## src/rtl/ysyx_24120013_ifu_pkg.sv

```systemverilog
// ysyx_24120013_ifu_pkg: shared state encoding and constants for the instruction fetch unit
package ysyx_24120013_ifu_pkg;
  typedef enum logic [1:0] {S_BOOT, S_REQ, S_WAIT, S_OUT} state_t;
  localparam int INST_WIDTH = 32;
  localparam int PC_STEP = 4;
  localparam logic [31:0] DEF_RESET_PC = 32'h8000_0000;
endpackage

```

## src/rtl/ysyx_24120013_ifu_perf.sv

```systemverilog
// ysyx_24120013_ifu_perf: retired-fetch and stall-cycle counters, wrapping at 2^32
module ysyx_24120013_ifu_perf (
  input  logic        clk,
  input  logic        rst,
  input  logic        fire,
  input  logic        stall,
  output logic [31:0] fetch_cnt,
  output logic [31:0] stall_cnt
);
  always_ff @(posedge clk or negedge rst) begin
    if (!rst) begin
      fetch_cnt <= '0;
      stall_cnt <= '0;
    end else begin
      fetch_cnt <= fetch_cnt + {31'd0, fire};
      stall_cnt <= stall_cnt + {31'd0, stall};
    end
  end
endmodule

```

## src/rtl/ysyx_24120013_ifu.sv

```systemverilog
// ysyx_24120013_ifu: single-outstanding fetch unit with redirect flush; IFU_PERF_CNT_EN adds perf counters
module ysyx_24120013_ifu
  import ysyx_24120013_ifu_pkg::*;
#(
  parameter int ADDR_WIDTH = 32,
  parameter logic [ADDR_WIDTH-1:0] RESET_PC = ADDR_WIDTH'(DEF_RESET_PC)
) (
  input  logic                  clk,
  input  logic                  rst,
  output logic                  imem_req_valid,
  input  logic                  imem_req_ready,
  output logic [ADDR_WIDTH-1:0] imem_req_addr,
  input  logic                  imem_resp_valid,
  input  logic [INST_WIDTH-1:0] imem_resp_data,
  output logic                  inst_valid,
  input  logic                  inst_ready,
  output logic [INST_WIDTH-1:0] inst,
  output logic [ADDR_WIDTH-1:0] inst_pc,
  input  logic                  redirect_valid,
  input  logic [ADDR_WIDTH-1:0] redirect_pc,
  output logic [31:0]           perf_fetch_cnt,
  output logic [31:0]           perf_stall_cnt
);
  state_t state, state_nx;
  logic [ADDR_WIDTH-1:0] pc, pc_nx;
  logic [INST_WIDTH-1:0] inst_buf;
  logic drop, drop_nx, load;
  always_comb begin
    state_nx = state;
    drop_nx  = drop;
    load     = 1'b0;
    pc_nx    = redirect_valid ? (redirect_pc & ~ADDR_WIDTH'(3)) :
               (state == S_OUT && inst_ready) ? pc + ADDR_WIDTH'(PC_STEP) : pc;
    case (state)
      S_BOOT: state_nx = S_REQ;
      S_REQ: begin
        state_nx = imem_req_ready ? S_WAIT : S_REQ;
        drop_nx  = redirect_valid && imem_req_ready;
      end
      S_WAIT: begin
        // a response for a flushed request returns to S_REQ without touching the buffer
        state_nx = !imem_resp_valid ? S_WAIT : (drop || redirect_valid) ? S_REQ : S_OUT;
        load     = imem_resp_valid && !drop && !redirect_valid;
        drop_nx  = !imem_resp_valid && (drop || redirect_valid);
      end
      S_OUT: state_nx = (redirect_valid || inst_ready) ? S_REQ : S_OUT;
      default: state_nx = S_BOOT;
    endcase
  end
  always_ff @(posedge clk or negedge rst) begin
    if (!rst) begin
      state    <= S_BOOT;
      pc       <= RESET_PC;
      drop     <= 1'b0;
      inst_buf <= '0;
      inst_pc  <= '0;
    end else begin
      state <= state_nx;
      pc    <= pc_nx;
      drop  <= drop_nx;
      if (load) begin
        inst_buf <= imem_resp_data;
        inst_pc  <= pc;
      end
    end
  end
  assign imem_req_valid = state == S_REQ;
  assign imem_req_addr  = imem_req_valid ? pc : '0;
  assign inst_valid     = state == S_OUT;
  assign inst           = inst_buf;
`ifdef IFU_PERF_CNT_EN
  ysyx_24120013_ifu_perf u_perf (
    .clk      (clk),
    .rst      (rst),
    .fire     (inst_valid && inst_ready && !redirect_valid),
    .stall    (state == S_WAIT || (state == S_OUT && !inst_ready)),
    .fetch_cnt(perf_fetch_cnt),
    .stall_cnt(perf_stall_cnt)
  );
`else
  assign perf_fetch_cnt = '0;
  assign perf_stall_cnt = '0;
`endif
endmodule

```

## config.mk

```make
export PLATFORM = asap7
export DESIGN_NAME = ysyx_24120013_ifu
export DESIGN_NICKNAME = d
export VERILOG_FILES = /design/src/rtl/ysyx_24120013_ifu_pkg.sv /design/src/rtl/ysyx_24120013_ifu_perf.sv /design/src/rtl/ysyx_24120013_ifu.sv
export SDC_FILE = /design/constraint.sdc
export NUM_CORES = 1
export LEC_CHECK = 0
export ABC_AREA = 0
export BUFFER_PORTS_ARGS = -buffer_cell BUFx2_ASAP7_75t_R
export CORE_MARGIN = 0.5
export CORE_UTILIZATION = 29
export CORNER = BC
export DETAILED_ROUTE_END_ITERATION = 6
export GPL_TIMING_DRIVEN = 0
export SETUP_SLACK_MARGIN = 5.0
export SLEW_MARGIN = 20
export SYNTH_ARGS = -nofsm -noshare
export SYNTH_HDL_FRONTEND = slang
export SYNTH_SLANG_ARGS = --single-unit
export TNS_END_PERCENT = 100
```

## constraint.sdc

```tcl
# times in ps, capacitances in fF
create_clock -name clk -period 230 [get_ports clk]
set_input_delay 34.5 -clock clk [delete_from_list [all_inputs] [get_ports clk]]
set_output_delay 34.5 -clock clk [all_outputs]
set_load 10 [all_outputs]
```

# [Word level (Yosys, flattened, before mapping)]
# Index checks and enable logic that the tools add are counted.
[totals] out_inout_bits=162 regBits=99 in_bits=70
[classes] reduce_logical=13 eq_ne=3 mux=10 n_addsub=1
[op_table] cell="$mux W32" n=3
[op_table] cell="$add A32 B3 Y32 const B" n=1
[op_table] cell="$mux W2" n=4
[op_table] cell="$pmux W2 S4" n=1
[op_table] cell="$logic_and A1 B1 Y1" n=5
[op_table] cell="$eq A2 B2 Y1 const B" n=2
[op_table] cell="$reduce_bool A2 Y1" n=2
[op_table] cell="$logic_not A1 Y1" n=3
[op_table] cell="$eq A2 B1 Y1 const B" n=1
[op_table] cell="$logic_not A2 Y1" n=1
[op_table] cell="$logic_or A1 B1 Y1" n=2
[op_table] cell="$pmux W1 S2" n=1
[op_table] cell="$mux W1" n=1

# [Longest topological paths before layout]
# Gate-level depths: netlist (run 1).
[depth] word_depth=4 mapped_depth=8 ltp_nobuf=6

# [Least setup slack after synthesis (run 1)]
# Ideal clock, no wire load.
[synth_path] kind="reg2reg" from="register state[0]" to="register pc[31]" setup_ps=14.7 synth_period_minus_slack_ps=232.7 path_stages_with_launch=8 t_arrival_ps=217.9 slack_ps=-2.7 cell_sequence="DFFASRHQNx1 OR2x2 INVx2 NAND2x1 BUFx2 OR5x1 XOR2x2 AO21x1"
[synth_between] elab_chain_cells=3
[synth_rtl] item="start: declaration" line="ysyx_24120013_ifu.sv:24" text="state_t state, state_nx;"
[synth_rtl] item="start signal: assignment" line="ysyx_24120013_ifu.sv:58" text="state <= state_nx;"
[synth_rtl] item="$eq A2 B2 Y1"
[synth_rtl] item="via inst_valid" line="ysyx_24120013_ifu.sv:15" text="output logic inst_valid,"
[synth_rtl] item="$logic_and A1 B1 Y1" line="ysyx_24120013_ifu.sv:33" text="(state == S_OUT && inst_ready) ? pc + ADDR_WIDTH'(PC_STEP) : pc;"
[synth_rtl] item="$reduce_bool A2 Y1 (no source line)"
[synth_rtl] item="end signal: assignment" line="ysyx_24120013_ifu.sv:59" text="pc <= pc_nx;"
[synth_rtl] item="end: declaration" line="ysyx_24120013_ifu.sv:25" text="logic [ADDR_WIDTH-1:0] pc, pc_nx;"
# The timed path passes the listed nets, and every way through them passes these cells.
# A chain may end at the register's enable or synchronous reset.

# [Worst setup path after layout (run 1)]
[layout_path] from="register pc[2]" to="register pc[21]"
[layout_between] elab_chain_cells=3
[layout_rtl] item="$add A32 B3 Y32" line="ysyx_24120013_ifu.sv:33"
[layout_rtl] item="$mux W32" line="ysyx_24120013_ifu.sv:33"
[layout_rtl] item="$mux W32" line="ysyx_24120013_ifu.sv:32" text="pc_nx = redirect_valid ? (redirect_pc & ~ADDR_WIDTH'(3)) :"
# No other way between the ends. The select of a mux whose other input is x is not followed.

==> reports/qor_table.md, run 1 <==
| Parameter | Reported | Unit |
| --- | --- | --- |
| Result of the run | completed | - |
| Total instance count after detailed placement | 1031 | - |
| Min cycle time layout | 229 | ps |
| Placeable Area | 264 | sq um |
| Reg clk slew, reported paths | 19 | ps |
| Initial cell density of the core | 0.294 | - |
| Area of all sequential standard cells | 36.0 | sq um |
| Total of warnings raised by yosys | 1 | - |
| Global router's overall resource usage | 0.0773 | - |
| Top cells by area, synth | DFFASRHQNx1_ASAP7_75t_R (46%), BUFx2_ASAP7_75t_R (9.5%), AO21x1_ASAP7_75t_R (6.2%), AND2x2_ASAP7_75t_R (6.1%), OA21x2_ASAP7_75t_R (4.5%) | - |
| Post-synth top flop | DFFASRHQNx1_ASAP7_75t_R | - |
| Post-synth top area share | 0.463 | - |
| Util after Layout | 0.415 | - |
| Remaining global-route overflow | 0 | - |
| Most common library cells after synthesis | BUFx2_ASAP7_75t_R (101), DFFASRHQNx1_ASAP7_75t_R (95), INVx1_ASAP7_75t_R (70) | - |
| Final standard cell count with taps included and fillers excluded | 1083 | - |
| Via count of the routed design | 6166 | - |
| Sw frac | 0.501 | - |
| Headroom to the max-slew limit | 0.820 | - |
| Critical path startpoint category | flop | - |
| Synthesized instance count | 588 | - |
| Final hold violation count | 0 | - |
| Clock tree buffer depth | 2 | - |
| Wire per inst | 1.80 | um |
| Number of global-route vias before repair | 5730 | - |
| Number of iterations in the first detailed-routing pass | 2 | - |
| Largest fanout of any net on the critical path | 5 | - |
| Peak Freq | 4360 | MHz |
| Multi-input logic area | 32.0 | sq um |
| First-pass GRT wire length | 2960 | um |
| RSZ-0062 raised after global routing | true | - |
| Number of distinct library cell variants in the gate-level netlist after synthesis | 29 | - |
| TritonCTS clock tree | done | - |
| Total half-perimeter wirelength after legalization and detailed placement | 1460 | um |
| Initial detailed-routing violation count | 67 | - |
| Sequential element share of the synthesized area | 0.463 | - |
| Worst Path Required | 266 | ps |
| Final-layout fill cell count | 1409 | - |
| Part of the total power dissipated in the clock network | 0.103 | - |
| Fraction of final layout cells sized beyond drive strength 1 | 0.478 | - |
| Cell with the largest stage delay on the worst path | DFFASRHQNx1_ASAP7_75t_R | - |
| Period Utilization, post-route | 0.997 | - |
| Static leakage | 58.9 | nW |
| HP Class | input port to flop | - |
| Finish-stage setup viols | 0 | - |
| Net count, final | 1030 | - |
| Slew at the pin closest to its max-slew limit | 57.6 | ps |
| Sequential Power Share | 0.257 | - |
| Maxcap violations | 0 | - |
| Power density relative to cell area | 33200 | nW/um^2 |
| Final std cell area, no fill | 110 | sq um |
| Netlist Area Pre-Place | 77.8 | sq um |
| Post-synthesis area per instance | 0.132 | sq um |
| Pin count of the biggest net entering global routing | 48 | - |
| Cell-internal power | 0.00181 | W |
| Clock root cell | BUFx4_ASAP7_75t_R | - |
| Largest stage delay on the critical path | 44 | ps |
| Post-Route Skew | 3.15 | ps |
| Cell type with the largest total area after synthesis | DFFASRHQNx1_ASAP7_75t_R | - |
| Number of max-slew violations in the final report | 0 | - |
| Number of buffers and inverters on the critical path | 2 | - |
| Clock sink count | 95 | - |
| Kind of cell with the highest combined delay on the critical path | simple AND/OR/NAND/NOR gates | - |
| Switching component of the power | 0.00182 | W |
| Element type at the critical path end | flop | - |
| Synthesis-to-layout area growth | 40.9 | % |
| Area of the die | 302 | sq um |
| DRC Markers | 0 | - |
| Number of top-level pins | 232 | - |
| Post-detailed-route count of antenna-violating nets | 0 | - |
| Proportion of power drawn by combinational gates | 0.640 | - |
| Proportion of register bits with asynchronous set or reset after synthesis | 1.00 | - |
| Placer Congestion | 0.540 | - |
| H-Tree Level Count | 3 | - |
| Standard-cell row count | 60 | - |
| Most common cell in the netlist | BUFx2_ASAP7_75t_R | - |
| CTS buffer count | 9 | - |
| Crit-path most repeated cell | BUFx6f_ASAP7_75t_R | - |
| Die Y-Extent | 17.4 | um |
| Port Buffer Count | 160 | - |
| Via-per-instance ratio | 5.69 | - |
| Final wirelength | 1950 | um |
| Signal arrival time at the worst endpoint | 265 | ps |
| Clk Latency, worst-skew pair | 49 | ps |
| Hold WS | 5.54 | ps |
| Synthesis-stage register bit count | 95 | - |
| Worst IR Drop VDD | 12300 | uV |
| Horizontal extent of the die | 17.4 | um |
| Critical Setup Path Class | flop to flop | - |
| Placed Instance Area | 101 | sq um |
| Cell-by-cell trace of the critical path | BUFx6f -> OR5x2 -> OR3x1 -> BUFx6f -> OR4x1 -> XOR2x2 -> AO21x1 | - |
| Total inserted antenna cells | 0 | - |
[timing repair]
action	4_1_cts	5_1_grt
cloned	0	3
hold buffers	13	0
setup buffers	13	9
endpoints found under the hold margin	28	0
gates resized for setup	62	67
endpoints found under the setup margin	46	69
pin swaps	14	4
[worst paths after layout]
check                               startpoint  cells past startpoint                      end  slack, ps
setup / recovery             pc[2]$_DFFE_PN0P_                      7       pc[21]$_DFFE_PN0P_        0.6
setup reg to reg             pc[2]$_DFFE_PN0P_                      7       pc[21]$_DFFE_PN0P_        0.6
hold reg to reg            inst[3]$_DFFE_PN0P_                      2      inst[3]$_DFFE_PN0P_         48
min in group asynchronous                  rst                      3  inst_pc[24]$_DFFE_PN0P_         12
max in group asynchronous                  rst                      4       pc[31]$_DFFE_PN1P_        157
hold / removal                 redirect_pc[28]                      2       pc[28]$_DFFE_PN0P_          6
[power groups by stage]
| stage | clock, W | sequential (W) | combinational (W) |
|---|---|---|---|
| 3_5_place_dp | 0 | 0.000962 | 0.00203 |
| 2_1_floorplan | 0 | 0.000951 | 0.00163 |
| 6_report | 0.000373 | 0.000937 | 0.00233 |
| 5_1_grt | 0.000400 | 0.000946 | 0.00239 |
| 4_1_cts | 0.000382 | 0.000938 | 0.00219 |
| 3_3_place_gp | 0 | 0.000962 | 0.00203 |
[layout make-up]
type | count | share of cell area
Sequential cell | 95 | 0.329
Multi-Input combinational cell | 316 | 0.292
Timing Repair Buffer | 200 | 0.163
Buffer | 104 | 0.0761
Tie cell | 163 | 0.0651
Tap cell | 120 | 0.0319
Inverter | 71 | 0.0287
Clock buffer | 14 | 0.0150
[placed cells by master, fill, tap and decap left out, types with 15 or more instances in the layout]
cell and n:
OA21x2_ASAP7_75t_R 34, XOR2x2_ASAP7_75t_R 16, NAND2x1_ASAP7_75t_R 35, TIELOx1_ASAP7_75t_R 68, DFFASRHQNx1_ASAP7_75t_R 95, AO21x1_ASAP7_75t_R 55, INVx1_ASAP7_75t_R 69, TIEHIx1_ASAP7_75t_R 95
NOR2x1_ASAP7_75t_R 15, BUFx3_ASAP7_75t_R 28, NOR2x2_ASAP7_75t_R 17, OR4x1_ASAP7_75t_R 17, AND2x2_ASAP7_75t_R 54, OR3x1_ASAP7_75t_R 20, BUFx2_ASAP7_75t_R 240, BUFx6f_ASAP7_75t_R 32
[state kept, by name, indices dropped and copies added, names as in the netlist]
register  flops
pc           30
drop          1
inst         32
state         2
inst_pc      30
[cells by family after synthesis]
family / count (synthesis) / share of synthesized area
compound gates: 106 / 0.134
xor+xnor: 19 / 0.0392
buf+inv: 175 / 0.140
flops: 95 / 0.463
other cells: 2 / 0.00112
simple gates: 191 / 0.224
[per-layer routing]
layer / wire length, um / vias to the layer above / global-route usage
M1: - / 2381 / -
M2: 769 / 3274 / 0.182
M3: 904 / 383 / 0.148
M4: 196 / 128 / 0.0286
M5: 81 / 0 / 0.0209
M6: 0 / 0 / 0
M7: 0 / - / 0
[worst reg2reg max path, stage delays in order, from the launching register on]
cell	delay, ps
DFFASRHQNx1_ASAP7_75t_R	44
BUFx6f_ASAP7_75t_R	16
OR5x2_ASAP7_75t_R	38
OR3x1_ASAP7_75t_R	30
BUFx6f_ASAP7_75t_R	17
OR4x1_ASAP7_75t_R	32
XOR2x2_ASAP7_75t_R	27
AO21x1_ASAP7_75t_R	13
[through the flow]
step | setup TNS [ps] | power [W] | worst slack, ps
after floorplan | 0 | 0.00258 | 6.48
after global placement | -204 | 0.00299 | -11.6
after detailed placement | -185 | 0.00300 | -10.5
after CTS | -31.4 | 0.00350 | -6.62
after global routing | -15.8 | 0.00374 | -4.17
final | 0 | 0.00364 | 0.577
(Power assumes the default switching activity.)
==> run 2: changes to the inputs <==
==> constraint.sdc (replaced) <==
# times in ps, capacitances in fF
create_clock -name clk -period 230 [get_ports clk]
set_input_delay 46 -clock clk [delete_from_list [all_inputs] [get_ports clk]]
set_output_delay 46 -clock clk [all_outputs]
set_load 10 [all_outputs]
==> run 2 against run 1 <==
Net effect: power grew 0.24%; the flow now finishes with violations (negative setup slack); first-iteration DRC count grew 57%; highest routed layer unchanged; via count shrank 1.1%.
==> reports/qor_table.md, run 2 (synthesis results as in run 1) <==
| Parameter | Reported | Unit | vs previous |
| --- | --- | --- | --- |
| Fraction of final layout cells sized beyond drive strength 1 | 0.468 | - | -0.0101 |
| Area of all sequential standard cells | 36.0 | sq um | unchanged |
| Post-Route Skew | 3.80 | ps | +0.651 ps |
| Clk Latency, worst-skew pair | 50 | ps | about the same |
| Clock sink count | 95 | - | unchanged |
| Via-per-instance ratio | 5.67 | - | -0.46% |
| Number of max-slew violations in the final report | 0 | - | unchanged |
| Cell-by-cell trace of the critical path | INVx2 -> NAND2x2 -> BUFx6f -> BUFx12f -> NOR2x1 -> BUFx6f | - |  |
| Worst setup path startpoint | state[0]$_DFF_PN0_ | - |  |
| Port Buffer Count | 160 | - | unchanged |
| Busiest metal layer after global routing | M2 | - |  |
| Total instance count after detailed placement | 1031 | - | unchanged |
| Global routing usage on M3 | 0.147 | - | -0.00109 |
| Min cycle time layout | 234 | ps | +4.59 ps |
| Signal arrival time at the worst endpoint | 188 | ps | -77 ps |
| Placer Congestion | 0.539 | - | -0.28% |
| Sw frac | 0.501 | - | about the same |
| Slew at the pin closest to its max-slew limit | 64.9 | ps | +7.32 ps |
| Proportion of power drawn by combinational gates | 0.638 | - | -0.002 |
| Global router's overall resource usage | 0.0781 | - | +0.000881 |
| DR WL M3 | 881 | um | -2.5% |
| Violations in the final reports | negative setup slack | - |  |
| Largest fanout of any net on the critical path | 10 | - | +5 |
| Horizontal extent of the die | 17.4 | um | unchanged |
| Standard-cell row count | 60 | - | unchanged |
| Worst Path Required | 184 | ps | -82 ps |
| Worst hold stages | 2 | - | unchanged |
| Crit-path most repeated cell | BUFx6f_ASAP7_75t_R | - |  |
| Reg clk slew, reported paths | 20 | ps | about the same |
| Aggregate negative setup slack | -54.7 | ps | -54.7 ps |
| Placeable Area | 264 | sq um | unchanged |
| Wire per inst | 1.82 | um | +0.91% |
| Capture endpoint of the worst hold path | state[0]$_DFF_PN0_ | - |  |
| H-Tree Level Count | 3 | - | unchanged |
| Number of global-route vias before repair | 5688 | - | -0.73% |
| Clock tree buffer depth | 2 | - | unchanged |
| Cell-internal power | 0.00182 | W | +0.27% |
| TritonCTS clock tree | done | - |  |
| Commonest cells after routing, fill and taps aside | BUFx2_ASAP7_75t_R (218), DFFASRHQNx1_ASAP7_75t_R (95), TIEHIx1_ASAP7_75t_R (95) | - |  |
| Multi-input logic area | 31.7 | sq um | -0.87% |
| Critical path startpoint category | flop | - |  |
| Global-route M2 utilization | 0.183 | - | +0.000560 |
| Final wirelength | 1960 | um | +0.26% |
| Critical Setup Path Class | flop to output port | - |  |
| First-pass GRT wire length | 2960 | um | -0.10% |
| Headroom to the max-slew limit | 0.797 | - | -0.0229 |
| Element type at the critical path end | output port | - |  |
| Static leakage | 59.5 | nW | +0.96% |
| Net count, final | 1022 | - | -0.78% |
| Largest stage delay on the critical path | 49 | ps | +4 ps |
| Sequential Power Share | 0.256 | - | about the same |
| Finish-stage setup viols | 23 | - | +23 |
| Initial detailed-routing violation count | 105 | - | +57% |
| Period Utilization, post-route | 1.02 | - | +0.0199 |
| Post-detailed-route count of antenna-violating nets | 0 | - | unchanged |
| Clock root cell | BUFx4_ASAP7_75t_R | - |  |
| Flip-flop count of the largest register after layout | 32 | - | unchanged |
| Total half-perimeter wirelength after legalization and detailed placement | 1460 | um | +0.46% |
| Peak Freq | 4270 | MHz | -2.0% |
| Worst IR Drop VDD | 11800 | uV | -4.3% |
| HP Class | input port to flop | - |  |
| Worst R2R Start | pc[2]$_DFFE_PN0P_ | - |  |
| DRC Markers | 0 | - | unchanged |
| Result of the run | finished, violations left | - |  |
| Number of top-level pins | 232 | - | unchanged |
| Die Y-Extent | 17.4 | um | unchanged |
| RSZ-0062 raised after global routing | true | - |  |
| Post-route M2 wirelength | 777 | um | +1.0% |
| Pin count of the biggest net entering global routing | 40 | - | -17% |
| Maxcap violations | 0 | - | unchanged |
| Synthesis-to-layout area growth | 40.5 | % |  |
| Final hold violation count | 0 | - | unchanged |
| Final standard cell count with taps included and fillers excluded | 1076 | - | -0.65% |
| Remaining global-route overflow | 0 | - | unchanged |
| CTS buffer count | 9 | - | unchanged |
| Commonest non-fill, non-tap cell in the layout | BUFx2_ASAP7_75t_R | - |  |
| Cell with the largest stage delay on the worst path | DFFASRHQNx1_ASAP7_75t_R | - |  |
| Total inserted antenna cells | 0 | - | unchanged |
| Hold Crit Start | imem_req_ready | - |  |
| Number of iterations in the first detailed-routing pass | 4 | - | +2 |
| Detailed-routed wire length on M4 | 206 | um | +5.1% |
| RR Endpoint | pc[21]$_DFFE_PN0P_ | - |  |
| Register-to-register setup slack | 3 | ps | +2 ps |
| Worst Setup Slack, final | -4.01 | ps | -4.59 ps |
| Initial cell density of the core | 0.294 | - | unchanged |
| Area of the die | 302 | sq um | unchanged |
| Power density relative to cell area | 33400 | nW/um^2 | +0.48% |
| Final-layout fill cell count | 1424 | - | +1.1% |
| Depth of the worst register-to-register path | 7 | - | unchanged |
| M4 track demand over resource | 0.0308 | - | +0.00221 |
| Switching component of the power | 0.00183 | W | +0.22% |
| Via count of the routed design | 6098 | - | -1.1% |
| Part of the total power dissipated in the clock network | 0.106 | - | +0.003 |
run 2: cell count changes in the layout (fill, tap and decap cells not counted), moves of 2 or more:
cell	delta
BUFx6f_ASAP7_75t_R	+2
NOR2x1_ASAP7_75t_R	+6
BUFx2_ASAP7_75t_R	-22
NOR2x2_ASAP7_75t_R	-6
BUFx4f_ASAP7_75t_R	+6
INVx4_ASAP7_75t_R	+2
BUFx3_ASAP7_75t_R	+5
run 2: worst max-delay path, delay by kind of cell, from the launching register on:
| family | cells | cell delay, ps |
|---|---|---|
| AND/OR/NAND/NOR | 2 | 21 |
| flip-flops | 1 | 49 |
| buffers and inverters | 4 | 66 |
run 2: layout make-up:
class / instances / area share
clock buffers: 13 / 0.0144
tie cells: 163 / 0.0652
plain buffers: 104 / 0.0808
multi-input cells: 316 / 0.290
repair buffers: 192 / 0.157
well taps: 120 / 0.0320
inverters: 71 / 0.0291
clock inverters: 2 / 0.00147
flip-flops and latches: 95 / 0.329
run 2: metal layers:
| metal | part of all wire | vias to the layer above |
|---|---|---|
| M1 | - | 2366 |
| M2 | 0.40 | 3182 |
| M3 | 0.45 | 422 |
| M4 | 0.11 | 128 |
| M5 | 0.047 | 0 |
| M6 | 0 | 0 |
| M7 | 0 | - |
run 2: how the worst max path moves through the flow:
stage / end / slack [ps] / depth (start not counted)
after floorplan: imem_req_addr[10] / 0.9 / 5
after global placement: imem_req_addr[24] / -22 / 6
after detailed placement: imem_req_addr[23] / -23 / 6
after CTS: imem_req_addr[24] / -6 / 6
after global routing: imem_req_addr[6] / -11 / 6
final: imem_req_addr[24] / -4 / 6
run 2: repair_timing:
item | 4_1_cts | 5_1_grt
cloned | 2 | 1
resized for setup | 110 | 35
hold buffers | 1 | 0
endpoints found under the setup margin | 52 | 82
pin swaps | 17 | 13
setup buffers | 14 | 12
hold endpoints to repair | 14 | 0
run 2: stage by stage:
step	instance area (sq um)	hold slack (ps)	utilization	setup slack [ps]	total power, W
2_1_floorplan	84.9	20.2	-	0.877	0.00258
3_3_place_gp	100	47.5	0.379	-22.0	0.00299
3_5_place_dp	101	47.5	0.381	-22.7	0.00300
4_1_cts	107	2.24	0.405	-5.88	0.00360
5_1_grt	109	2.67	0.414	-11.4	0.00375
6_report	109	4.92	0.414	-4.01	0.00365
run 2: power groups by stage:
| stage | logic [W] | registers (W) | clock network [W] |
|---|---|---|---|
| 2_1_floorplan | 0.00163 | 0.000951 | 0 |
| 3_3_place_gp | 0.00203 | 0.000962 | 0 |
| 3_5_place_dp | 0.00203 | 0.000962 | 0 |
| 4_1_cts | 0.00227 | 0.000937 | 0.000394 |
| 5_1_grt | 0.00239 | 0.000944 | 0.000410 |
| 6_report | 0.00233 | 0.000935 | 0.000385 |
==> run 3: changes to the inputs <==
ABC_AREA = 1   (was 0)
==> run 3 against run 2 <==
Net effect: the flow now finishes without violations; non-clock buffer count fell by 22; register-to-register slack improved by 9.9 ps; via count rose by 15%; largest power group unchanged.
==> reports/qor_table.md, run 3 <==
| Parameter | Reported | Unit | vs previous |
| --- | --- | --- | --- |
| Result of the run | completed | - |  |
| RR Endpoint | pc[23]$_DFFE_PN0P_ | - |  |
| Clock tree buffer depth | 2 | - | unchanged |
| Critical Setup Path Class | flop to output port | - |  |
| Area of the die | 333 | sq um | +10% |
| Placer Congestion | 0.573 | - | +6.4% |
| HP Class | input port to flop | - |  |
| Placed Instance Area | 109 | sq um | +8.6% |
| Fraction of final layout cells sized beyond drive strength 1 | 0.318 | - | -0.150 |
| Clk Latency, worst-skew pair | 51 | ps | about the same |
| Final hold violation count | 0 | - | unchanged |
| Worst IR Drop VDD | 7310 | uV | -38% |
| Cell with the largest stage delay on the worst path | DFFASRHQNx1_ASAP7_75t_R | - |  |
| Period Utilization, post-route | 0.978 | - | -0.0399 |
| Element type at the critical path end | output port | - |  |
| Cell-by-cell trace of the critical path | INVx3 -> BUFx6f -> AND3x1 -> BUFx6f | - |  |
| Pin count of the biggest net entering global routing | 48 | - | +20% |
| Port Buffer Count | 160 | - | unchanged |
| Final std cell area, no fill | 115 | sq um | +4.8% |
| Wire per inst | 1.97 | um | +8.6% |
| Static leakage | 57.3 | nW | -3.6% |
| Synthesis-to-layout area growth | 32.8 | % |  |
| Finish-stage setup viols | 0 | - | -100% |
| Synthesis-stage register bit count | 95 | - | unchanged |
| Hold WS | 5.51 | ps | +0.587 ps |
| Total half-perimeter wirelength after legalization and detailed placement | 1800 | um | +23% |
| Commonest cells after routing, fill and taps aside | BUFx2_ASAP7_75t_R (218), INVx1_ASAP7_75t_R (108), DFFASRHQNx1_ASAP7_75t_R (95), TIEHIx1_ASAP7_75t_R (95), AND3x1_ASAP7_75t_R (92) | - |  |
| Power density relative to cell area | 31100 | nW/um^2 | -6.7% |
| Most common cell in the netlist | INVx1_ASAP7_75t_R | - |  |
| Multi-input logic area | 37.6 | sq um | +19% |
| DRC Markers | 0 | - | unchanged |
| Worst Setup Slack, final | 5.17 | ps | +9.18 ps |
| Netlist Area Pre-Place | 86.3 | sq um | +11% |
| Number of distinct library cell variants in the gate-level netlist after synthesis | 29 | - | unchanged |
| Flip-flop count of the largest register after layout | 32 | - | unchanged |
| TritonCTS clock tree | done | - |  |
| Largest stage delay on the critical path | 51 | ps | +3 ps |
| Reg clk slew, reported paths | 23 | ps | +4 ps |
| Die Y-Extent | 18.3 | um | +5.0% |
| Post-synth top area share | 0.417 | - | -0.0457 |
| Via count of the routed design | 7035 | - | +15% |
| Post-Route Skew | 3.92 | ps | +0.123 ps |
| Largest fanout of any net on the critical path | 10 | - | unchanged |
| Worst hold stages | 3 | - | +1 |
| Peak Freq | 4450 | MHz | +4.1% |
| Synthesized instance count | 697 | - | +19% |
| Util after Layout | 0.392 | - | -0.0215 |
| Number of global-route vias before repair | 6510 | - | +14% |
| Proportion of power drawn by combinational gates | 0.640 | - | +0.002 |
| Maxcap violations | 0 | - | unchanged |
| Kind of cell with the highest combined delay on the critical path | buffers and inverters | - |  |
| Top cells by area, synth | DFFASRHQNx1_ASAP7_75t_R (42%), AND3x1_ASAP7_75t_R (9.5%), BUFx2_ASAP7_75t_R (7.8%), AO21x1_ASAP7_75t_R (7.5%), NAND2x1_ASAP7_75t_R (6.0%) | - |  |
| Headroom to the max-slew limit | 0.755 | - | -0.0425 |
| Clock sink count | 95 | - | unchanged |
| Depth of the worst register-to-register path | 9 | - | +2 |
| Min cycle time layout | 225 | ps | -9.18 ps |
| First-pass GRT wire length | 3510 | um | +18% |
| Sw frac | 0.527 | - | +0.0252 |
| Most common library cells after synthesis | INVx1_ASAP7_75t_R (110), DFFASRHQNx1_ASAP7_75t_R (95), AND3x1_ASAP7_75t_R (94) | - |  |
| Post-synthesis area per instance | 0.124 | sq um | -6.4% |
| Hold Crit Start | redirect_pc[31] | - |  |
| RSZ-0062 raised after global routing | true | - |  |
| Number of top-level pins | 232 | - | unchanged |
| Number of buffers and inverters on the critical path | 3 | - | -1 |
| Worst Path Required | 184 | ps | about the same |
| Initial detailed-routing violation count | 155 | - | +48% |
| Global router's overall resource usage | 0.0840 | - | +0.00587 |
| Area of all sequential standard cells | 36.0 | sq um | unchanged |
| Post-synth top flop | DFFASRHQNx1_ASAP7_75t_R | - |  |
| Total inserted antenna cells | 0 | - | unchanged |
| Total of warnings raised by yosys | 1 | - | unchanged |
| Sequential element share of the synthesized area | 0.417 | - | -0.0457 |
| Crit-path most repeated cell | BUFx6f_ASAP7_75t_R | - |  |
| Switching component of the power | 0.00188 | W | +2.7% |
| Final-layout fill cell count | 1570 | - | +10% |
| Proportion of register bits with asynchronous set or reset after synthesis | 1.00 | - | unchanged |
| H-Tree Level Count | 3 | - | unchanged |
| Via-per-instance ratio | 6.01 | - | +6.0% |
| Cell-internal power | 0.00169 | W | -7.1% |
| Number of max-slew violations in the final report | 0 | - | unchanged |
| Critical path startpoint category | flop | - |  |
| Signal arrival time at the worst endpoint | 179 | ps | -9 ps |
| Final wirelength | 2310 | um | +18% |
| Cell type with the largest total area after synthesis | DFFASRHQNx1_ASAP7_75t_R | - |  |
| Net count, final | 1110 | - | +8.6% |
| Sequential Power Share | 0.258 | - | +0.002 |
| Slew at the pin closest to its max-slew limit | 78.5 | ps | +13.6 ps |
| Capture endpoint of the worst hold path | pc[31]$_DFFE_PN1P_ | - |  |
| Worst R2R Start | state[1]$_DFF_PN0_ | - |  |
| Horizontal extent of the die | 18.3 | um | +5.0% |
| Clock root cell | BUFx4_ASAP7_75t_R | - |  |
| Commonest non-fill, non-tap cell in the layout | BUFx2_ASAP7_75t_R | - |  |
| Standard-cell row count | 63 | - | +5.0% |
| Initial cell density of the core | 0.295 | - | +0.00102 |
| Pre-CTS WS | 14.3 | ps | +37.0 ps |
| Register-to-register setup slack | 12 | ps | +10 ps |
| Remaining global-route overflow | 0 | - | unchanged |
| Number of iterations in the first detailed-routing pass | 3 | - | -1 |
| Part of the total power dissipated in the clock network | 0.101 | - | -0.005 |
| CTS buffer count | 9 | - | unchanged |
| Post-detailed-route count of antenna-violating nets | 0 | - | unchanged |
| Total number of cells along the worst setup path | 4 | - | -2 |
| Placeable Area | 292 | sq um | +11% |
## run 3: changes by cell type after synthesis, sizes merged, moves of 8 or more
cell	delta
XOR2	-8
AOI22	+8
AND2	-42
OA21	-31
OR3	-20
OR4	-20
OAI21	+30
INV	+42
NAND2	+25
AO21	+22
NOR2	+22
AND3	+87
## run 3: worst min-delay path, stage by stage
cell and delay [ps]:
BUFx2_ASAP7_75t_R 11, AOI22x1_ASAP7_75t_R 8, OAI21x1_ASAP7_75t_R 6
## run 3: kinds of logic after synthesis
group / count (synthesis) / synth area share
other cells: 2 / 0.00101
compound gates: 148 / 0.180
simple gates: 228 / 0.239
flops: 95 / 0.417
xor+xnor: 8 / 0.0149
buf+inv: 216 / 0.148
## run 3: metrics by stage
| stage | setup TNS, ps | cells | total power, W |
|---|---|---|---|
| floorplan | 0 | 858 | 0.00260 |
| CTS | 0 | 1167 | 0.00350 |
| global route | -0.658 | 1171 | 0.00367 |
| global placement | 0 | 1144 | 0.00303 |
| finish | 0 | 1171 | 0.00357 |
| detailed placement | 0 | 1146 | 0.00303 |
## run 3: repair_timing
item / CTS / global route
endpoints found under the setup margin: 31 / 33
hold buffers: 2 / 0
hold endpoints to repair: 2 / 0
gates cloned: 1 / 0
setup buffers: 2 / 4
resized for setup: 72 / 42
## run 3: layout make-up
cell class,instances,share of cell area
plain buffers,103,0.0707
clock buffers,12,0.0108
clock inverters,4,0.00318
inverters,113,0.0443
multi-input cells,384,0.328
flip-flops and latches,95,0.314
well taps,126,0.0321
tie cells,163,0.0622
repair buffers,171,0.134
## run 3: routing by layer
| layer | routed length (um) | global-route usage | part of all wire | vias up |
|---|---|---|---|---|
| M6 | 4 | 0.00153 | 0.0017 | 0 |
| M1 | - | - | - | 2672 |
| M7 | 0 | 0 | 0 | - |
| M2 | 951 | 0.201 | 0.41 | 3757 |
| M3 | 1020 | 0.155 | 0.44 | 469 |
| M4 | 217 | 0.0318 | 0.094 | 133 |
| M5 | 120 | 0.0265 | 0.052 | 4 |
## run 3: power by group through the flow
stage / combinational [W] / sequential, W / clock [W]
finish: 0.00228 / 0.000922 / 0.000362
global route: 0.00235 / 0.000933 / 0.000386
CTS: 0.00221 / 0.000923 / 0.000371
detailed placement: 0.00209 / 0.000940 / 0
global placement: 0.00209 / 0.000940 / 0
floorplan: 0.00168 / 0.000928 / 0
## run 3: how the worst max path moves through the flow
stage,startpoint,endpoint,slack (ps)
after CTS,state[1]$_DFF_PN0_,imem_req_addr[29],4
final,state[0]$_DFF_PN0_,imem_req_addr[9],5
after detailed placement,pc[3]$_DFFE_PN0P_,pc[22]$_DFFE_PN0P_,14
after global placement,rst,pc[31]$_DFFE_PN1P_,8
after floorplan,pc[3]$_DFFE_PN0P_,pc[22]$_DFFE_PN0P_,34
after global routing,state[0]$_DFF_PN0_,imem_req_addr[9],-0.5
